--- src/rtl/wb_port_arbiter_if.sv ---
// Writeback port bundle: three writeback sources, the issue-stage scoreboard
// query, and the register-bank write port.
interface wb_port_arbiter_if #(
  parameter int unsigned XLEN = 32
);
  logic            req0_valid;
  logic [4:0]      req0_rd;
  logic [XLEN-1:0] req0_val;
  logic            req0_ready;

  logic            req1_valid;
  logic [4:0]      req1_rd;
  logic [XLEN-1:0] req1_val;
  logic            req1_ready;

  logic            req2_valid;
  logic [4:0]      req2_rd;
  logic [XLEN-1:0] req2_val;
  logic            req2_ready;

  logic            iss_valid;
  logic [4:0]      iss_rd;
  logic [4:0]      chk_rs1;
  logic [4:0]      chk_rs2;
  logic [4:0]      chk_rd;
  logic            stall;

  logic            reg_we;
  logic [4:0]      rd;
  logic [XLEN-1:0] rd_val;

  // Writeback sources, issue stage and bank side.
  modport master (
    output req0_valid, req0_rd, req0_val,
    output req1_valid, req1_rd, req1_val,
    output req2_valid, req2_rd, req2_val,
    output iss_valid, iss_rd, chk_rs1, chk_rs2, chk_rd,
    input  req0_ready, req1_ready, req2_ready,
    input  stall, reg_we, rd, rd_val
  );

  // The arbiter itself.
  modport slave (
    input  req0_valid, req0_rd, req0_val,
    input  req1_valid, req1_rd, req1_val,
    input  req2_valid, req2_rd, req2_val,
    input  iss_valid, iss_rd, chk_rs1, chk_rs2, chk_rd,
    output req0_ready, req1_ready, req2_ready,
    output stall, reg_we, rd, rd_val
  );
endinterface

--- src/rtl/wb_port_arbiter.sv ---
// Round-robin arbiter sharing the register bank's single write port among three
// writeback sources, plus a per-register pending-write scoreboard for issue stalls.
module wb_port_arbiter #(
  parameter int unsigned XLEN = 32
) (
  input logic              clk,
  input logic              rst,
  wb_port_arbiter_if.slave bus
);

  logic [1:0]      ptr_q, ptr_d;
  logic            reg_we_q, reg_we_d;
  logic [4:0]      rd_q, rd_d;
  logic [XLEN-1:0] rd_val_q, rd_val_d;
  logic [31:0]     pend_q, pend_d;

  logic [2:0]      valid;
  logic [1:0]      cand0, cand1, cand2;
  logic [2:0]      gnt;
  logic            gnt_any;
  logic [1:0]      gnt_idx;
  logic [4:0]      sel_rd;
  logic [XLEN-1:0] sel_val;

  function automatic logic [1:0] next_idx(input logic [1:0] k);
    return (k >= 2'd2) ? 2'd0 : k + 2'd1;
  endfunction

  assign valid = {bus.req2_valid, bus.req1_valid, bus.req0_valid};

  // Search valids starting at ptr; readies are forced low during reset.
  always_comb begin
    cand0   = (ptr_q == 2'd3) ? 2'd0 : ptr_q;
    cand1   = next_idx(cand0);
    cand2   = next_idx(cand1);
    gnt_any = 1'b0;
    gnt_idx = 2'd0;
    if (!rst) begin
      if (valid[cand0]) begin
        gnt_any = 1'b1;
        gnt_idx = cand0;
      end else if (valid[cand1]) begin
        gnt_any = 1'b1;
        gnt_idx = cand1;
      end else if (valid[cand2]) begin
        gnt_any = 1'b1;
        gnt_idx = cand2;
      end
    end
    gnt = gnt_any ? (3'b001 << gnt_idx) : 3'b000;
  end

  // Select the granted source's destination and data.
  always_comb begin
    sel_rd  = bus.req0_rd;
    sel_val = bus.req0_val;
    case (gnt_idx)
      2'd1: begin
        sel_rd  = bus.req1_rd;
        sel_val = bus.req1_val;
      end
      2'd2: begin
        sel_rd  = bus.req2_rd;
        sel_val = bus.req2_val;
      end
      default: begin
        sel_rd  = bus.req0_rd;
        sel_val = bus.req0_val;
      end
    endcase
  end

  // Next pointer, output register and scoreboard; x0 grants are consumed silently.
  always_comb begin
    ptr_d    = ptr_q;
    reg_we_d = 1'b0;
    rd_d     = rd_q;
    rd_val_d = rd_val_q;
    pend_d   = pend_q;
    if (gnt_any) begin
      ptr_d = next_idx(gnt_idx);
      if (sel_rd != 5'd0) begin
        reg_we_d = 1'b1;
        rd_d     = sel_rd;
        rd_val_d = sel_val;
      end
    end
    // Clear first so a same-cycle issue to the same register wins.
    if (reg_we_q) pend_d[rd_q] = 1'b0;
    if (bus.iss_valid && (bus.iss_rd != 5'd0)) pend_d[bus.iss_rd] = 1'b1;
    pend_d[0] = 1'b0;
  end

  // State register with synchronous reset.
  always_ff @(posedge clk) begin
    if (rst) begin
      ptr_q    <= 2'd0;
      reg_we_q <= 1'b0;
      rd_q     <= 5'd0;
      rd_val_q <= '0;
      pend_q   <= '0;
    end else begin
      ptr_q    <= ptr_d;
      reg_we_q <= reg_we_d;
      rd_q     <= rd_d;
      rd_val_q <= rd_val_d;
      pend_q   <= pend_d;
    end
  end

  assign bus.req0_ready = gnt[0];
  assign bus.req1_ready = gnt[1];
  assign bus.req2_ready = gnt[2];
  assign bus.reg_we     = reg_we_q;
  assign bus.rd         = rd_q;
  assign bus.rd_val     = rd_val_q;
  assign bus.stall      = pend_q[bus.chk_rs1] | pend_q[bus.chk_rs2] | pend_q[bus.chk_rd];

endmodule

--- src/flat_wrapper.sv ---
// flat-port wrapper written by rule: the top's interface ports become plain ports
module wb_port_arbiter_flat 
#(
  parameter int unsigned XLEN = 32
)
  (clk, rst, bus_req0_valid, bus_req0_rd, bus_req0_val, bus_req1_valid, bus_req1_rd, bus_req1_val, bus_req2_valid, bus_req2_rd, bus_req2_val, bus_iss_valid, bus_iss_rd, bus_chk_rs1, bus_chk_rs2, bus_chk_rd, bus_req0_ready, bus_req1_ready, bus_req2_ready, bus_stall, bus_reg_we, bus_rd, bus_rd_val);
  wb_port_arbiter_if #(.XLEN(XLEN)) bus_i ();
  input logic clk;
  input logic rst;
  input wire logic [$bits(bus_i.req0_valid)-1:0] bus_req0_valid;
  input wire logic [$bits(bus_i.req0_rd)-1:0] bus_req0_rd;
  input wire logic [$bits(bus_i.req0_val)-1:0] bus_req0_val;
  input wire logic [$bits(bus_i.req1_valid)-1:0] bus_req1_valid;
  input wire logic [$bits(bus_i.req1_rd)-1:0] bus_req1_rd;
  input wire logic [$bits(bus_i.req1_val)-1:0] bus_req1_val;
  input wire logic [$bits(bus_i.req2_valid)-1:0] bus_req2_valid;
  input wire logic [$bits(bus_i.req2_rd)-1:0] bus_req2_rd;
  input wire logic [$bits(bus_i.req2_val)-1:0] bus_req2_val;
  input wire logic [$bits(bus_i.iss_valid)-1:0] bus_iss_valid;
  input wire logic [$bits(bus_i.iss_rd)-1:0] bus_iss_rd;
  input wire logic [$bits(bus_i.chk_rs1)-1:0] bus_chk_rs1;
  input wire logic [$bits(bus_i.chk_rs2)-1:0] bus_chk_rs2;
  input wire logic [$bits(bus_i.chk_rd)-1:0] bus_chk_rd;
  output wire logic [$bits(bus_i.req0_ready)-1:0] bus_req0_ready;
  output wire logic [$bits(bus_i.req1_ready)-1:0] bus_req1_ready;
  output wire logic [$bits(bus_i.req2_ready)-1:0] bus_req2_ready;
  output wire logic [$bits(bus_i.stall)-1:0] bus_stall;
  output wire logic [$bits(bus_i.reg_we)-1:0] bus_reg_we;
  output wire logic [$bits(bus_i.rd)-1:0] bus_rd;
  output wire logic [$bits(bus_i.rd_val)-1:0] bus_rd_val;
  assign bus_i.req0_valid = bus_req0_valid;
  assign bus_i.req0_rd = bus_req0_rd;
  assign bus_i.req0_val = bus_req0_val;
  assign bus_i.req1_valid = bus_req1_valid;
  assign bus_i.req1_rd = bus_req1_rd;
  assign bus_i.req1_val = bus_req1_val;
  assign bus_i.req2_valid = bus_req2_valid;
  assign bus_i.req2_rd = bus_req2_rd;
  assign bus_i.req2_val = bus_req2_val;
  assign bus_i.iss_valid = bus_iss_valid;
  assign bus_i.iss_rd = bus_iss_rd;
  assign bus_i.chk_rs1 = bus_chk_rs1;
  assign bus_i.chk_rs2 = bus_chk_rs2;
  assign bus_i.chk_rd = bus_chk_rd;
  assign bus_req0_ready = bus_i.req0_ready;
  assign bus_req1_ready = bus_i.req1_ready;
  assign bus_req2_ready = bus_i.req2_ready;
  assign bus_stall = bus_i.stall;
  assign bus_reg_we = bus_i.reg_we;
  assign bus_rd = bus_i.rd;
  assign bus_rd_val = bus_i.rd_val;
  wb_port_arbiter #(.XLEN(XLEN)) u_core (.clk(clk), .rst(rst), .bus(bus_i));
endmodule
--- config.mk ---
export PLATFORM = ihp-sg13g2
export DESIGN_NAME = wb_port_arbiter_flat
export DESIGN_NICKNAME = d
export VERILOG_FILES = /design/src/rtl/wb_port_arbiter_if.sv /design/src/rtl/wb_port_arbiter.sv /design/src/flat_wrapper.sv
export SDC_FILE = /design/constraint.sdc
export NUM_CORES = 1
export LEC_CHECK = 0
export ABC_CLOCK_PERIOD_IN_PS = 1900
export BUFFER_PORTS_ARGS = -buffer_cell sg13g2_buf_2
export CORE_AREA = 20 20 169 172
export CTS_BUF_LIST = sg13g2_buf_4
export DETAILED_ROUTE_END_ITERATION = 10
export DIE_AREA = 0 0 189 192
export PLACE_DENSITY = 0.74
export SETUP_SLACK_MARGIN = 0.5
export SYNTH_ARGS = -nofsm -noshare
export SYNTH_HDL_FRONTEND = slang
export SYNTH_SLANG_ARGS = --single-unit
--- constraint.sdc ---
create_clock -name clk -period 1.9 [get_ports clk]
set_input_delay 0.285 -clock clk [delete_from_list [all_inputs] [get_ports clk]]
set_output_delay 0.285 -clock clk [all_outputs]
set_load 0.02 [all_outputs]
==> results of run 1 <==
==> worst max-delay path: stages (launching register included) <==
cell and delay (ns):
dfrbpq_2 0.20, mux4_1 0.18, mux2_1 0.12, a22oi_1 0.09
nand4_1 0.16, nor4_2 0.14, nand3_1 0.11, buf_2 0.11
==> per-layer routing <==
metal	vias up	part of all wire, %	GRT usage (%)
Metal5	-	0.021	0
Metal2	2242	48	20.5
Metal3	191	48	14.7
Metal4	2	4.8	0.0998
Metal1	2568	-	-
==> cell type report <==
cell class              instances  area, um^2  area share [%]
clock buffers                  17         247            2.09
clock inverters                 9        49.0           0.416
tie cells                      71         515            4.37
flip-flops and latches         71        3510            29.8
multi-input cells             417        4800            40.7
repair buffers                254        2630            22.3
inverters                       6        32.7           0.277
==> per-stage QoR <==
stage / area (um^2) / power [W] / hold slack [ns]
after detailed placement: 10800 / 0.00280 / 0.315
after global routing: 11800 / 0.00371 / 0.203
after floorplan: 9410 / 0.00259 / 0.305
after CTS: 11400 / 0.00352 / 0.218
final: 11800 / 0.00358 / 0.233
after global placement: 10800 / 0.00279 / 0.317
==> where the power goes <==
group          total, W  internal, W  switching [W]
logic          0.000713     0.000380       0.000333
registers       0.00216      0.00212      0.0000367
clock network  0.000706     0.000340       0.000365
==> cell usage after synthesis <==
| cell type | number |
|---|---|
| a21o_1 | 7 |
| a21oi_1 | 71 |
| a21oi_2 | 1 |
| a221oi_1 | 8 |
| a22oi_1 | 40 |
| and2_1 | 3 |
| buf_1 | 33 |
| buf_2 | 11 |
| buf_8 | 5 |
| dfrbpq_1 | 71 |
| inv_1 | 6 |
| mux2_1 | 41 |
| mux4_1 | 21 |
| nand2_1 | 77 |
| nand2b_1 | 11 |
| nand3_1 | 10 |
| nand3b_1 | 2 |
| nand4_1 | 4 |
| nor2_1 | 19 |
| nor2b_1 | 48 |
| nor3_1 | 6 |
| nor4_1 | 4 |
| o21ai_1 | 39 |
| or2_1 | 4 |
| or3_1 | 1 |
| tiehi | 1 |
==> timing repair <==
item	CTS	global route
pin swaps	4	13
gates cloned	0	0
endpoints found under the setup margin	39	39
resized for setup	49	38
setup buffers	14	12
==> cell families after synthesis <==
kind of cell | synth area share [%]
other cells | 0.0831
compound gates | 18.9
buf+inv | 5.61
simple gates | 17.9
mux | 17.7
flops | 39.8
==> flip-flops by register name, indices dropped and copies added, names as in the netlist <==
name	count
u_core.bus.rd_val	32
u_core.pend_q	31
u_core.bus.rd	5
u_core.ptr_q	2
u_core.bus.reg_we	1
==> final timing paths <==
kind	to	slack [ns]	cells after the start	from
worst max-delay path	bus_stall	0.21	7	u_core.pend_q[24]
worst min-delay path	u_core.ptr_q[1]	0.23	3	bus_req1_valid
worst max register to register	u_core.bus.rd_val[5]	0.40	9	u_core.ptr_q[1]
worst min register to register	u_core.bus.rd[4]	0.32	2	u_core.bus.rd[4]
==> summary.txt, run 1 <==
commonest cells after routing, fill and taps aside - 189 x buf_2, 77 x nand2_1, 71 x tiehi
fmax - 0.591 GHz
Layout fillers - 1256
final hold vios - 0
WL Metal2 - 11400 um
fin worst setup slack - 0.208 ns
clock tree from TritonCTS - built
most area-hungry cell type in the Yosys netlist - dfrbpq_1
share of layout cells above drive strength 1 - 29.8%
Die Width - 189 um
Crit Path Max Fanout - 4
die area - 0.0363 mm^2
setup_tns - 0 ns
ant diodes - 0
GRT Overall Usage - 8.64%
total CTS buffers - 17
status - finished, violations left
#FFs+latches synth - 71
root buffer cell - buf_4
core footprint - 0.0219 mm^2
H-tree Lvls - 4
Layout Nets - 975
Clock Tree Buf Depth - 2
final HPWL from detailed placement - 19000 um
max-fanout violation count - 1
clk sinks - 71
dpl cells - 793
vias - 5003
Hold Buf Count CTS - 0
Slew Viols, Final - 0
vias in the first global route - 5101
# DRC - 0
drt pass-1 iters - 5
Crit. End Element - output pin
Slew @ Worst Pin - 0.460 ns
initial core utilization - 39.8%
gp weighted congestion - 0.650
initial antenna violation count - 0
MaxCap Viol Count - 0
top-area cell type share of the netlist area - 39.8%
clk slew on worst S/H paths - 0.05 ns
sequential area share after synthesis - 39.8%
first-pass GRT wire length - 35200 um
Syn. warnings - 1
pre-CTS setup slack - 0.160 ns
Finished Layout Cells - 845
cell row count - 39
largest net degree at the start of global routing - 17
Setup CP Type - flip-flop to output pin
Setup crit start kind - flip-flop
vias per cell - 5.92
Leakage - 702 nW
io pins - 179
worst vdd ir - 3.36 mV
Iter 0 DRT Violations - 289
worst path arrival time - 1.41 ns
most common cell after layout, fill and taps aside - buf_2
Hold Path Class - input pin to flip-flop
Well Taps - 0
Die Ht - 192 um
Final Util - 53.7%
Metal4 WL post-DR - 1140 um
largest cells by area after synthesis - dfrbpq_1 40%, mux4_1 9.2%, mux2_1 8.5%, a21oi_1 7.4%, nand2_1 6.4%
Syn-to-layout area delta - 34.8%
Syn Inst Count - 544
Routed Antenna Nets - 0
clock skew - 0.00770 ns
count of cell types in the netlist - 26
Slew headroom - 81.6%
Metal3 WL - 11400 um
wire per inst - 28.4 um
final setup violation count - 0
Cell Area, Synth - 0.00874 mm^2
Final Critical Period - 1.69 ns
final worst-path cycle share - 89.1%
failing checks - max-fanout violations
RSZ-0062 raised after global routing - true
worst skew pair latency - 0.29 ns
synthesized area per cell - 16.1 um^2
Crit path required time - 1.62 ns
grt ovf - 0
number of buffers added on ports - 178
PD cells - 304 mW/mm^2
Total Wirelength - 24000 um
(Power assumes the default switching activity.)
==> run 2: changes to the inputs <==
--- a/config.mk
+++ b/config.mk
@@ -7,11 +7,13 @@
 export LEC_CHECK = 0
 export ABC_CLOCK_PERIOD_IN_PS = 1900
 export BUFFER_PORTS_ARGS = -buffer_cell sg13g2_buf_2
+export CELL_PAD_IN_SITES_DETAIL_PLACEMENT = 0
+export CELL_PAD_IN_SITES_GLOBAL_PLACEMENT = 1
 export CORE_AREA = 20 20 169 172
 export CTS_BUF_LIST = sg13g2_buf_4
 export DETAILED_ROUTE_END_ITERATION = 10
 export DIE_AREA = 0 0 189 192
-export PLACE_DENSITY = 0.74
+export PLACE_DENSITY = 0.91
 export SETUP_SLACK_MARGIN = 0.5
 export SYNTH_ARGS = -nofsm -noshare
 export SYNTH_HDL_FRONTEND = slang
==> run 2 against run 1 <==
Net effect: the flow still finishes with violations (max-fanout violations); worst hold slack worse by 0.090 ns; critical path type unchanged; first-iteration DRC count is 20% higher; clock skew rose by 0.0021 ns; maximum frequency grew 3.8%; die area did not move; wire length is 6.9% higher; highest routed layer is now Metal4; global-route usage up 0.66 points.
==> summary.txt, run 2 (synthesized netlist as in run 1, its figures left out) <==
crit-path cells - mux4_1 > mux2_1 > a22oi_1 > nand4_1 > nor4_2 > nand3_1 > buf_2
multi-input logic area - 0.00480 mm^2 (unchanged)
Routed Antenna Nets - 0 (unchanged)
Layout fillers - 1218 (-3.0%)
failing checks - max-fanout violations
first-pass GRT wire length - 37700 um (+6.9%)
register area - 0.00351 mm^2 (about the same)
# DRC - 0 (unchanged)
cell row count - 39 (unchanged)
status - finished, violations left
Crit path required time - 1.62 ns (about the same)
Die Width - 189 um (unchanged)
Final Critical Period - 1.63 ns (-0.0622 ns)
Slew headroom - 81.2% (-0.41 points)
Top delay family on crit path - simple AND/OR/NAND/NOR gates
final setup violation count - 0 (unchanged)
Clock Tree Buf Depth - 2 (unchanged)
H-tree Lvls - 4 (unchanged)
R2R setup slack - 0.33 ns (-0.07 ns)
worst vdd ir - 4.31 mV (+28%)
vias - 5250 (+4.9%)
Hold Buf Count CTS - 0 (unchanged)
Layout Nets - 990 (+1.5%)
final worst-path cycle share - 85.8% (-3.3 points)
GRT Overall Usage - 9.31% (+0.66 points)
R2R cell count - 9 (unchanged)
FF-to-FF End - u_core.bus.rd_val[11]
Die Ht - 192 um (unchanged)
share of layout cells above drive strength 1 - 29.1% (-0.75 points)
final HPWL from detailed placement - 20500 um (+7.5%)
WL Metal2 - 12100 um (+6.1%)
die area - 0.0363 mm^2 (unchanged)
clk slew on worst S/H paths - 0.05 ns (about the same)
CP max stage delay - 0.20 ns (about the same)
Metal4 WL post-DR - 1830 um (+60%)
max FFs per register - 32 (unchanged)
RR Startpoint - u_core.ptr_q[1]
Total Wirelength - 25600 um (+6.9%)
Hold Path Class - input pin to flip-flop
Syn-to-layout area delta - 36.0%
io pins - 179 (unchanged)
drt pass-1 iters - 4 (-1)
Setup CP Type - flip-flop to output pin
max-fanout violation count - 1 (unchanged)
fmax - 0.613 GHz (+3.8%)
worst hold path cell count - 2 (-1)
hold path endpoint - u_core.bus.rd[1]
initial core utilization - 39.8% (unchanged)
number of buffers added on ports - 178 (unchanged)
Setup crit start kind - flip-flop
ant diodes - 0 (unchanged)
grt ovf - 0 (unchanged)
Well Taps - 0 (unchanged)
worst skew pair latency - 0.29 ns (about the same)
wire per inst - 29.8 um (+5.1%)
Leakage - 705 nW (+0.41%)
Final Util - 54.2% (+0.46 points)
Hold Crit Start - rst
Bufs and invs on worst path - 1 (unchanged)
Metal3 WL - 11700 um (+2.6%)
clock skew - 0.00980 ns (+0.00210 ns)
total CTS buffers - 17 (unchanged)
worst path arrival time - 1.35 ns (-0.06 ns)
clock tree from TritonCTS - built
clk sinks - 71 (unchanged)
final hold vios - 0 (unchanged)
core footprint - 0.0219 mm^2 (unchanged)
Crit Path Max Fanout - 4 (unchanged)
Slowest cell on crit path - dfrbpq_2
Crit. End Element - output pin
MaxCap Viol Count - 0 (unchanged)
largest net degree at the start of global routing - 17 (unchanged)
Iter 0 DRT Violations - 346 (+20%)
setup_tns - 0 ns (unchanged)
vias in the first global route - 5277 (+3.5%)
most common cell after layout, fill and taps aside - buf_2
root buffer cell - buf_4
Slew Viols, Final - 0 (unchanged)
commonest cells after routing, fill and taps aside - 189 x buf_2, 76 x nand2_1, 71 x tiehi
vias per cell - 6.10 (+3.1%)
gp weighted congestion - 0.680 (+4.6%)
initial antenna violation count - 0 (unchanged)
Slew @ Worst Pin - 0.470 ns (+0.0102 ns)
RSZ-0062 raised after global routing - true
PD cells - 302 mW/mm^2 (-0.57%)
-- run 2: changes by cell type in the layout (fill, tap and decap cells not counted), sizes merged --
cell  change
buf      +15
-- run 2: cell type report --
| type | instances | share of cell area [%] |
|---|---|---|
| Sequential cell | 71 | 29.5 |
| Tie cell | 71 | 4.34 |
| Clock inverter | 9 | 0.412 |
| Multi-Input combinational cell | 417 | 40.4 |
| Clock buffer | 17 | 2.08 |
| Timing Repair Buffer | 269 | 23.0 |
| Inverter | 6 | 0.275 |
-- run 2: power breakdown --
group | total [W] | switching, W | internal (W)
sequential | 0.00216 | 0.0000374 | 0.00212
combinational | 0.000724 | 0.000342 | 0.000382
clock | 0.000704 | 0.000364 | 0.000340
-- run 2: repair_timing --
action / 4_1_cts / 5_1_grt
pin swaps: 7 / 10
setup buffers: 27 / 13
setup endpoints to repair: 40 / 51
resized for setup: 55 / 24
-- run 2: layer usage --
layer	GRT usage (%)	up-vias	share of wire, %
Metal3	14.8	243	46
Metal4	1.04	0	7.1
Metal1	-	2595	-
Metal5	0	-	0
Metal2	22.4	2412	47
-- run 2: worst max path at each step --
stage                     depth (start not counted)                     to              start  slack (ns)
after global routing                              7              bus_stall  u_core.pend_q[18]        0.14
after CTS                                         7              bus_stall  u_core.pend_q[14]        0.24
final                                             7              bus_stall  u_core.pend_q[10]        0.27
after floorplan                                   7              bus_stall     bus_chk_rs2[0]        0.46
after global placement                            9  u_core.bus.rd_val[25]     bus_req2_valid        0.17
after detailed placement                          8  u_core.bus.rd_val[13]     bus_req0_valid        0.11
-- run 2: through the flow --
stage	instance area [um^2]	hold slack [ns]	power, W	instances	worst slack (ns)
2_1_floorplan	9410	0.305	0.00259	614	0.464
3_3_place_gp	10800	0.293	0.00279	794	0.168
3_5_place_dp	10800	0.296	0.00281	794	0.113
4_1_cts	11500	0.123	0.00355	847	0.242
5_1_grt	11900	0.125	0.00372	860	0.136
6_report	11900	0.143	0.00359	860	0.270
==> run 3: changes to the inputs <==
--- a/config.mk
+++ b/config.mk
@@ -9,11 +9,11 @@
 export BUFFER_PORTS_ARGS = -buffer_cell sg13g2_buf_2
 export CELL_PAD_IN_SITES_DETAIL_PLACEMENT = 0
 export CELL_PAD_IN_SITES_GLOBAL_PLACEMENT = 1
-export CORE_AREA = 20 20 169 172
+export CORE_AREA = 20 20 167 170
 export CTS_BUF_LIST = sg13g2_buf_4
 export DETAILED_ROUTE_END_ITERATION = 10
-export DIE_AREA = 0 0 189 192
-export PLACE_DENSITY = 0.91
+export DIE_AREA = 0 0 187 190
+export PLACE_DENSITY = 0.93
 export SETUP_SLACK_MARGIN = 0.5
 export SYNTH_ARGS = -nofsm -noshare
 export SYNTH_HDL_FRONTEND = slang
==> run 3 against run 2 <==
Net effect: the run still ends with max-fanout violations unresolved; clock skew shrank 0.0030 ns; sequential power barely moved; clock power grew 0.7%; critical path depth unchanged; register-to-register slack improved by 0.08 ns; power rose by 0.19%; via count rose by 1.9%; combinational power about the same; global-route usage is 0.16 points higher; maximum frequency down 0.26%; die area fell by 2.1%; sequential share of layout area shrank 0.051 points; highest routed layer is now Metal5.
==> summary.txt, run 3 (synthesized netlist as in run 1, its figures left out) <==
cell row count - 38 (-2.6%)
share of layout cells above drive strength 1 - 29.4% (+0.36 points)
R2R cell count - 10 (+1)
R2R setup slack - 0.41 ns (+0.08 ns)
final setup violation count - 0 (unchanged)
worst vdd ir - 6.31 mV (+46%)
Hold Buf Count CTS - 0 (unchanged)
Iter 0 DRT Violations - 414 (+20%)
Final Critical Period - 1.63 ns (+0.00420 ns)
Syn-to-layout area delta - 36.3%
final hold vios - 0 (unchanged)
vias - 5350 (+1.9%)
hold path endpoint - u_core.ptr_q[1]
most common cell after layout, fill and taps aside - buf_2
Setup crit start kind - flip-flop
# DRC - 0 (unchanged)
vias in the first global route - 5400 (+2.3%)
RR Startpoint - u_core.ptr_q[1]
ant diodes - 0 (unchanged)
wire per inst - 29.7 um (-0.44%)
failing checks - max-fanout violations
Die Ht - 190 um (-1.0%)
initial core utilization - 41.6% (+1.7 points)
worst hold path cell count - 2 (unchanged)
max FFs per register - 32 (unchanged)
Power, Total - 0.00359 W (+0.19%)
Well Taps - 0 (unchanged)
max-fanout violation count - 1 (unchanged)
clock tree from TritonCTS - built
Total Wirelength - 25600 um (about the same)
grt ovf - 0 (unchanged)
Crit path required time - 1.62 ns (about the same)
FF-to-FF End - u_core.bus.rd_val[25]
RSZ-0062 raised after global routing - true
io pins - 179 (unchanged)
fmax - 0.612 GHz (-0.26%)
Setup CP Type - flip-flop to output pin
largest net degree at the start of global routing - 17 (unchanged)
final worst-path cycle share - 86.0% (+0.22 points)
Hold Crit Start - rst
total CTS buffers - 17 (unchanged)
initial antenna violation count - 0 (unchanged)
die area - 0.0355 mm^2 (-2.1%)
setup_tns - 0 ns (unchanged)
final HPWL from detailed placement - 20200 um (-1.3%)
first-pass GRT wire length - 38000 um (+0.80%)
gp weighted congestion - 0.661 (-2.7%)
clk slew on worst S/H paths - 0.04 ns (about the same)
Finished Layout Cells - 863 (+0.35%)
H-tree Lvls - 4 (unchanged)
GRT Overall Usage - 9.47% (+0.16 points)
core footprint - 0.0210 mm^2 (-4.1%)
Crit Path Max Fanout - 4 (unchanged)
MaxCap Viol Count - 0 (unchanged)
status - finished, violations left
Leakage - 642 nW (-8.9%)
Slew headroom - 82.1% (+0.81 points)
drt pass-1 iters - 4 (unchanged)
Crit. End Element - output pin
root buffer cell - buf_4
clk sinks - 71 (unchanged)
Placed Area - 0.0108 mm^2 (about the same)
clock skew - 0.00682 ns (-0.00298 ns)
Slew Viols, Final - 0 (unchanged)
Die Width - 187 um (-1.1%)
Clock Tree Buf Depth - 2 (unchanged)
worst skew pair latency - 0.28 ns (about the same)
worst path arrival time - 1.35 ns (about the same)
number of buffers added on ports - 178 (unchanged)
post-route design area - 0.0119 mm^2 (+0.28%)
commonest cells after routing, fill and taps aside - 190 x buf_2, 75 x nand2_1, 71 x tiehi
worst hold slack - 0.203 ns (+0.0596 ns)
dpl cells - 794 (unchanged)
PD cells - 302 mW/mm^2 (about the same)
Layout Nets - 993 (+0.30%)
vias per cell - 6.20 (+1.6%)
Routed Antenna Nets - 0 (unchanged)
Hold Path Class - input pin to flip-flop
Slew @ Worst Pin - 0.450 ns (-0.0204 ns)
[run 3: cell types whose count changed in the layout (fill, tap and decap cells not counted), moves of 2 or more]
| cell | before | now |
|---|---|---|
| dfrbpq_2 | 16 | 18 |
| a21oi_2 | 2 | 4 |
| buf_1 | 59 | 63 |
| dfrbpq_1 | 55 | 53 |
| buf_8 | 11 | 8 |
| a21oi_1 | 70 | 68 |
[run 3: worst max-delay path by stage]
stage / cells past startpoint / start / end / slack, ns
after detailed placement: 9 / bus_req0_valid / u_core.bus.rd_val[19] / 0.11
after global routing: 7 / u_core.pend_q[9] / bus_stall / 0.13
after global placement: 9 / bus_req0_valid / u_core.bus.rd_val[12] / 0.18
after floorplan: 7 / bus_chk_rs2[0] / bus_stall / 0.46
after CTS: 7 / u_core.pend_q[29] / bus_stall / 0.26
final: 7 / u_core.pend_q[18] / bus_stall / 0.27
[run 3: layout make-up]
| cell class | count | area [um^2] |
|---|---|---|
| fill | 1167 | 9120 |
| inverter | 6 | 32.7 |
| tie | 71 | 515 |
| timing repair buffer | 272 | 2750 |
| clock buffer | 17 | 247 |
| multi-input combinational | 417 | 4810 |
| clock inverter | 9 | 49.0 |
| sequential | 71 | 3510 |
[run 3: power by group]
group          total [W]  switching (W)  internal (W)
clock           0.000709       0.000369      0.000340
sequential       0.00216      0.0000377       0.00212
combinational   0.000725       0.000344      0.000381
[run 3: critical path, cell delays in order, from the launching register on]
cell and delay [ns]:
dfrbpq_1 0.22, mux4_1 0.20, mux2_1 0.13, nand3_1 0.05, nand4_1 0.13, nor4_2 0.11, nand3_1 0.11, buf_2 0.12
[run 3: repair_timing]
action                                  in CTS  in global routing
setup buffers                               23                 20
endpoints found under the hold margin        0                  0
endpoints found under the setup margin      40                 49
gates resized for setup                     54                 34
pin swaps                                    5                 12
[run 3: per-stage QoR]
step	util, %	worst slack, ns
floorplan	-	0.464
global placement	51.3	0.183
detailed placement	51.3	0.113
CTS	54.5	0.258
global route	56.7	0.132
finish	56.7	0.265
[run 3: routing by layer]
layer | vias up | routed length [um] | global-route usage [%]
Metal3 | 270 | 11500 | 15.5
Metal4 | 4 | 1420 | 0.211
Metal2 | 2470 | 12700 | 22.9
Metal1 | 2606 | - | -
Metal5 | - | 21 | 0
